--- config.mk ---
export PLATFORM = asap7
export DESIGN_NAME = cache_req_arbiter
export DESIGN_NICKNAME = d
export VERILOG_FILES = /design/src/rtl/cache_req_arbiter.sv
export SDC_FILE = /design/constraint.sdc
export NUM_CORES = 1
export LEC_CHECK = 0
export ABC_AREA = 1
export CAP_MARGIN = 10
export CORE_AREA = 1 1 26 18.8
export CORNER = TC
export CTS_BUF_LIST = BUFx16f_ASAP7_75t_R
export CTS_CLUSTER_SIZE = 25
export DETAILED_ROUTE_END_ITERATION = 10
export DIE_AREA = 0 0 27 19.8
export DONT_BUFFER_PORTS = 1
export PLACE_DENSITY_LB_ADDON = 0.25
export SLEW_MARGIN = 20
export SYNTH_ARGS = -nofsm -noshare
export SYNTH_HDL_FRONTEND = slang
export SYNTH_SLANG_ARGS = --single-unit
export TNS_END_PERCENT = 30
--- constraint.sdc ---
# times in ps, capacitances in fF
create_clock -name clk -period 420 [get_ports clk]
set_clock_uncertainty 15 [all_clocks]
set_input_delay 63 -clock clk [delete_from_list [all_inputs] [get_ports clk]]
set_output_delay 63 -clock clk [all_outputs]
set_load 2 [all_outputs]
--- src/rtl/cache_req_arbiter.sv ---
// Round-robin arbiter that shares one cache controller among NUM_REQ requesters.
// Build macro ARB_TIMEOUT_EN adds a WAIT-state watchdog that aborts after TIMEOUT_CYCLES.
module cache_req_arbiter #(
    parameter int NUM_REQ        = 4,
    parameter int KEY_W          = 16,
    parameter int VAL_W          = 64,
    parameter int TIMEOUT_CYCLES = 1024
) (
    input  logic                     clk,
    input  logic                     rst_n,
    input  logic [NUM_REQ-1:0]       req_valid,
    output logic [NUM_REQ-1:0]       req_ready,
    input  logic [3*NUM_REQ-1:0]     req_op,
    input  logic [KEY_W*NUM_REQ-1:0] req_key,
    input  logic [VAL_W*NUM_REQ-1:0] req_value,
    output logic [NUM_REQ-1:0]       resp_valid,
    input  logic [NUM_REQ-1:0]       resp_ready,
    output logic [VAL_W-1:0]         resp_value,
    output logic                     resp_hit,
    output logic                     resp_err,
    output logic                     ctrl_start,
    output logic [2:0]               ctrl_op,
    output logic [KEY_W-1:0]         ctrl_key,
    output logic [VAL_W-1:0]         ctrl_value,
    input  logic                     ctrl_done,
    input  logic                     ctrl_hit,
    input  logic [VAL_W-1:0]         ctrl_rdata,
    output logic                     ctrl_abort,
    output logic                     busy
);
    localparam int         IDX_W   = $clog2(NUM_REQ);
    localparam logic [2:0] OP_READ = 3'd0;
    localparam logic [2:0] OP_MAX  = 3'd2;

    if (NUM_REQ < 2 || NUM_REQ > 8 || TIMEOUT_CYCLES < 2) begin : g_cfg_check
        $error("cache_req_arbiter: unsupported NUM_REQ or TIMEOUT_CYCLES");
    end

    typedef enum logic [1:0] {
        S_IDLE,
        S_EXECUTE,
        S_WAIT,
        S_COMPLETE
    } state_t;

    state_t           state;
    state_t           state_nxt;
    logic [IDX_W-1:0] last_grant;
    logic [IDX_W-1:0] owner;
    logic [IDX_W-1:0] winner;
    logic             any_req;
    logic             op_illegal;
    logic             timeout_hit;
    logic [2:0]       op_q;
    logic [KEY_W-1:0] key_q;
    logic [VAL_W-1:0] val_q;

    // First requesting index strictly after 'last', wrapping around.
    function automatic logic [IDX_W-1:0] rr_pick(input logic [NUM_REQ-1:0] valid,
                                                 input logic [IDX_W-1:0]   last);
        logic [IDX_W-1:0] pick;
        logic [IDX_W-1:0] idx;
        logic             found;
        int               cand;
        pick  = '0;
        found = 1'b0;
        for (int i = 1; i <= NUM_REQ; i++) begin
            cand = (int'(last) + i) % NUM_REQ;
            idx  = IDX_W'(cand);
            if (!found && valid[idx]) begin
                pick  = idx;
                found = 1'b1;
            end
        end
        return pick;
    endfunction

    assign any_req    = |req_valid;
    assign winner     = rr_pick(req_valid, last_grant);
    assign op_illegal = (op_q > OP_MAX);
    assign busy       = (state != S_IDLE);
    assign ctrl_op    = op_q;
    assign ctrl_key   = key_q;
    assign ctrl_value = val_q;

`ifdef ARB_TIMEOUT_EN
    localparam int CNT_W = $clog2(TIMEOUT_CYCLES);
    logic [CNT_W-1:0] wait_cnt;

    assign timeout_hit = (state == S_WAIT) && !ctrl_done &&
                         (wait_cnt == CNT_W'(TIMEOUT_CYCLES - 1));
    assign ctrl_abort  = timeout_hit;

    // Cleared while in EXECUTE so the first WAIT cycle counts as zero.
    always_ff @(posedge clk or negedge rst_n) begin
        if (!rst_n) begin
            wait_cnt <= '0;
        end else if (state == S_EXECUTE) begin
            wait_cnt <= '0;
        end else if (state == S_WAIT && !ctrl_done) begin
            wait_cnt <= wait_cnt + 1'b1;
        end
    end
`else
    assign timeout_hit = 1'b0;
    assign ctrl_abort  = 1'b0;
`endif

    always_ff @(posedge clk or negedge rst_n) begin
        if (!rst_n) begin
            state <= S_IDLE;
        end else begin
            state <= state_nxt;
        end
    end

    always_comb begin
        state_nxt  = state;
        req_ready  = '0;
        resp_valid = '0;
        ctrl_start = 1'b0;
        case (state)
            S_IDLE: begin
                if (any_req) begin
                    req_ready[winner] = 1'b1;
                    state_nxt         = S_EXECUTE;
                end
            end
            S_EXECUTE: begin
                // Illegal ops skip the controller and report an error directly.
                if (op_illegal) begin
                    state_nxt = S_COMPLETE;
                end else begin
                    ctrl_start = 1'b1;
                    state_nxt  = S_WAIT;
                end
            end
            S_WAIT: begin
                if (ctrl_done || timeout_hit) begin
                    state_nxt = S_COMPLETE;
                end
            end
            S_COMPLETE: begin
                resp_valid[owner] = 1'b1;
                if (resp_ready[owner]) begin
                    state_nxt = S_IDLE;
                end
            end
            default: state_nxt = S_IDLE;
        endcase
    end

    always_ff @(posedge clk or negedge rst_n) begin
        if (!rst_n) begin
            owner      <= '0;
            last_grant <= IDX_W'(NUM_REQ - 1);
            op_q       <= '0;
            key_q      <= '0;
            val_q      <= '0;
            resp_value <= '0;
            resp_hit   <= 1'b0;
            resp_err   <= 1'b0;
        end else begin
            if (state == S_IDLE && any_req) begin
                owner <= winner;
                op_q  <= req_op[int'(winner)*3 +: 3];
                key_q <= req_key[int'(winner)*KEY_W +: KEY_W];
                val_q <= req_value[int'(winner)*VAL_W +: VAL_W];
            end
            if (state == S_EXECUTE && op_illegal) begin
                resp_value <= '0;
                resp_hit   <= 1'b0;
                resp_err   <= 1'b1;
            end
            if (state == S_WAIT) begin
                if (ctrl_done) begin
                    resp_value <= (op_q == OP_READ && ctrl_hit) ? ctrl_rdata : '0;
                    resp_hit   <= ctrl_hit;
                    resp_err   <= 1'b0;
                end else if (timeout_hit) begin
                    resp_value <= '0;
                    resp_hit   <= 1'b0;
                    resp_err   <= 1'b1;
                end
            end
            if (state == S_COMPLETE && resp_ready[owner]) begin
                last_grant <= owner;
            end
        end
    end

endmodule

==> impl_metrics.tcl <==
set metrics [dict create \
    outcome "complete, but fails checks" \
    violations "setup timing" \
    synthArstFlopShare 1.00 \
    syn_to_final_growth_pct 22.9 \
    fin_ws_ps -34.3 \
    numPortBuffers 0 \
    start_util 0.396 \
    start_kind "flip-flop" \
    synth_cells 1394 \
    path_cells "BUFx6f -> NAND2x2 -> OAI21x1 -> NAND2x1 -> NAND2x1 -> AOI211x1 -> NOR2x2 -> BUFx12f -> NOR2x2 -> AND2x4" \
    wire_per_inst_um 2.76 \
    tns_ps -1074 \
    worst_pin_slew_ps 178 \
    maxSlewHeadroom 0.443 \
    coreArea_um2 438 \
    drtAntennaViolNets 0 \
    max_freq_mhz 2200 \
    fp-row-count 65 \
    cp.required_ps 342 \
    wl_m3_um 2310 \
    clk_pin_slew_ps 14 \
    h-tree-depth 4 \
    crit_family "simple AND/OR/NAND/NOR gates" \
    r2r_end "ctrl_value[12]" \
    cts_buffers 17 \
    drtPass1Iterations 4 \
    grt_max_degree 156 \
    clock_path_buffers 2 \
    final_common_cell "AOI21x1" \
    cts_root_buffer "BUFx16f" \
    period_needed_ps 454 \
    cp_num_buf_inv 2 \
    vias 14200 \
    die_x_um 27 \
    place_congestion 0.612 \
    crit_type "reg2out" \
    avgSynthCellArea_um2 0.124 \
    drt-total-wl_um 5230 \
    syn_area_um2 173 \
    critical_path_depth 10 \
    startpoint "last_grant[0]" \
    cap_violations 0 \
    fillers 2203 \
    slowest_stage "DFFASRHQNx1" \
    wl_m4_um 723 \
    hold_depth 4 \
    ys_seq_elements 155 \
    critical_path_peak_fanout 5 \
    die_h_um 19.8 \
    nNetsFinal 2161 \
    r2r_start "last_grant[0]" \
    hp-class "in2reg" \
    fp.dieArea_um2 535 \
    r2r_cells 14 \
    end_kind "primary output" \
    remaining_drc_errors 0 \
    pin_count 568 \
    min_period_over_period 1.08 \
    synth_cell_type_count 30 \
    cpPeakStageDelay_ps 81 \
    clock_sinks 155 \
    drt-initial-drc-count 318 \
    grt.overflow.total 0 \
    arrival_ps 376 \
    viasPerCell 7.48 \
    finalHoldViolCount 0 \
    cts_tree "done" \
    r2r_setup_slack_ps -24 \
    synthFlopType "DFFASRHQNx1" \
    layout_common_cells "AOI21x1 (254), BUFx2 (226), NOR2x1 (179)" \
    grt_pass1_vias 13000 \
    ys_seq_area_frac 0.339 \
    endpoint "req_ready[0]" \
    ys_warn_count 1 \
    drive_gt1_frac 0.241 \
    clock_latency_ps 71 \
    setup-violations-final 80 \
    gr-usage-all-layers 0.114 \
    diodes 0 \
    drt-m2-wl_um 1670 \
    rsz0062_at_grt "yes" \
    dp_hpwl_um 3910 \
    slew_violations 0 \
    grt_pass1_wl_um 7530 \
]
[layout make-up]
| class | instances | area [um2] | area share |
|---|---|---|---|
| tie cells | 156 | 6.82 | 0.0320 |
| repair buffers | 305 | 29.1 | 0.137 |
| clock inverters | 15 | 3.06 | 0.0144 |
| well taps | 130 | 3.79 | 0.0178 |
| flip-flops and latches | 155 | 58.8 | 0.276 |
| multi-input cells | 940 | 98.1 | 0.460 |
| inverters | 178 | 7.98 | 0.0374 |
| clock buffers | 17 | 5.45 | 0.0256 |
[per-stage QoR]
stage / worst slack (ps) / hold slack, ps / std cells / util / cell area, um2
after global placement: 14.9 / 34.0 / 1610 / 0.414 / 181
after detailed placement: 10.9 / 33.8 / 1610 / 0.414 / 181
final: -34.3 / 0.316 / 1896 / 0.487 / 213
after global routing: -48.6 / 0.289 / 1896 / 0.487 / 213
after floorplan: 3.52 / 21.3 / 1548 / - / 180
after CTS: -37.4 / 0.0123 / 1801 / 0.464 / 203
[worst min-delay path: cells and delay by family]
kind | cells | cell delay, ps
compound gates | 3 | 22
simple gates | 1 | 11
[layer usage]
| metal | GRT usage | up-vias | part of all wire |
|---|---|---|---|
| M2 | 0.231 | 7478 | 0.32 |
| M4 | 0.0692 | 458 | 0.14 |
| M7 | 0 | - | 0 |
| M5 | 0.0685 | 4 | 0.10 |
| M3 | 0.202 | 1142 | 0.44 |
| M6 | 0 | 0 | 0 |
| M1 | - | 5100 | - |
[worst min path at each step]
stage / start / to / slack [ps]
2_1_floorplan: rst_n / last_grant[0] / 21
3_3_place_gp: rst_n / ctrl_value[30] / 34
3_5_place_dp: rst_n / ctrl_value[30] / 34
4_1_cts: ctrl_rdata[2] / resp_value[2] / 0.01
5_1_grt: req_value[75] / ctrl_value[11] / 0.3
6_report: req_value[160] / ctrl_value[32] / 0.3
[cell usage after synthesis, types with 2 or more instances]
cell,count,area (um2)
BUFx3,20,1.75
AO21x1,9,0.787
BUFx4f,3,0.350
AO32x1,64,7.46
INVx1,177,7.74
AND2x2,73,6.39
NOR3x1,11,1.76
NAND2x2,2,0.292
DFFASRHQNx1,155,58.8
BUFx4,4,0.408
AND3x1,9,0.787
NOR2x1,183,16.0
OAI21x1,159,18.5
NAND2x1,166,14.5
AOI21x1,254,29.6
BUFx2,91,6.63
[kinds of logic (layout without fill, tap and decap cells)]
| kind of cell | count (synthesis) | after routing | share of synthesized area |
|---|---|---|---|
| other | 2 | 156 | 0.000504 |
| flip-flops | 155 | 155 | 0.339 |
| AO/OA/AOI/OAI | 489 | 489 | 0.328 |
| buffers and inverters | 297 | 515 | 0.0985 |
| XOR/XNOR | 1 | 1 | 0.00101 |
| AND/OR/NAND/NOR | 450 | 450 | 0.233 |
[sequential cells by signal, summed over array words and instances (netlist names)]
name        flops
ctrl_key       16
ctrl_op         3
ctrl_value     64
last_grant      2
owner           2
resp_err        1
resp_hit        1
resp_value     64
state           2
[what timing repair did]
action,CTS,global route
setup endpoints to repair,4,87
cloned,2,4
pin swaps,15,19
endpoints found under the hold margin,232,83
setup buffers,13,6
hold buffers,144,83
Power is left out: the tool's default activity adds up to more than one toggle a clock period on the data nets, which glitch-free logic cannot reach.
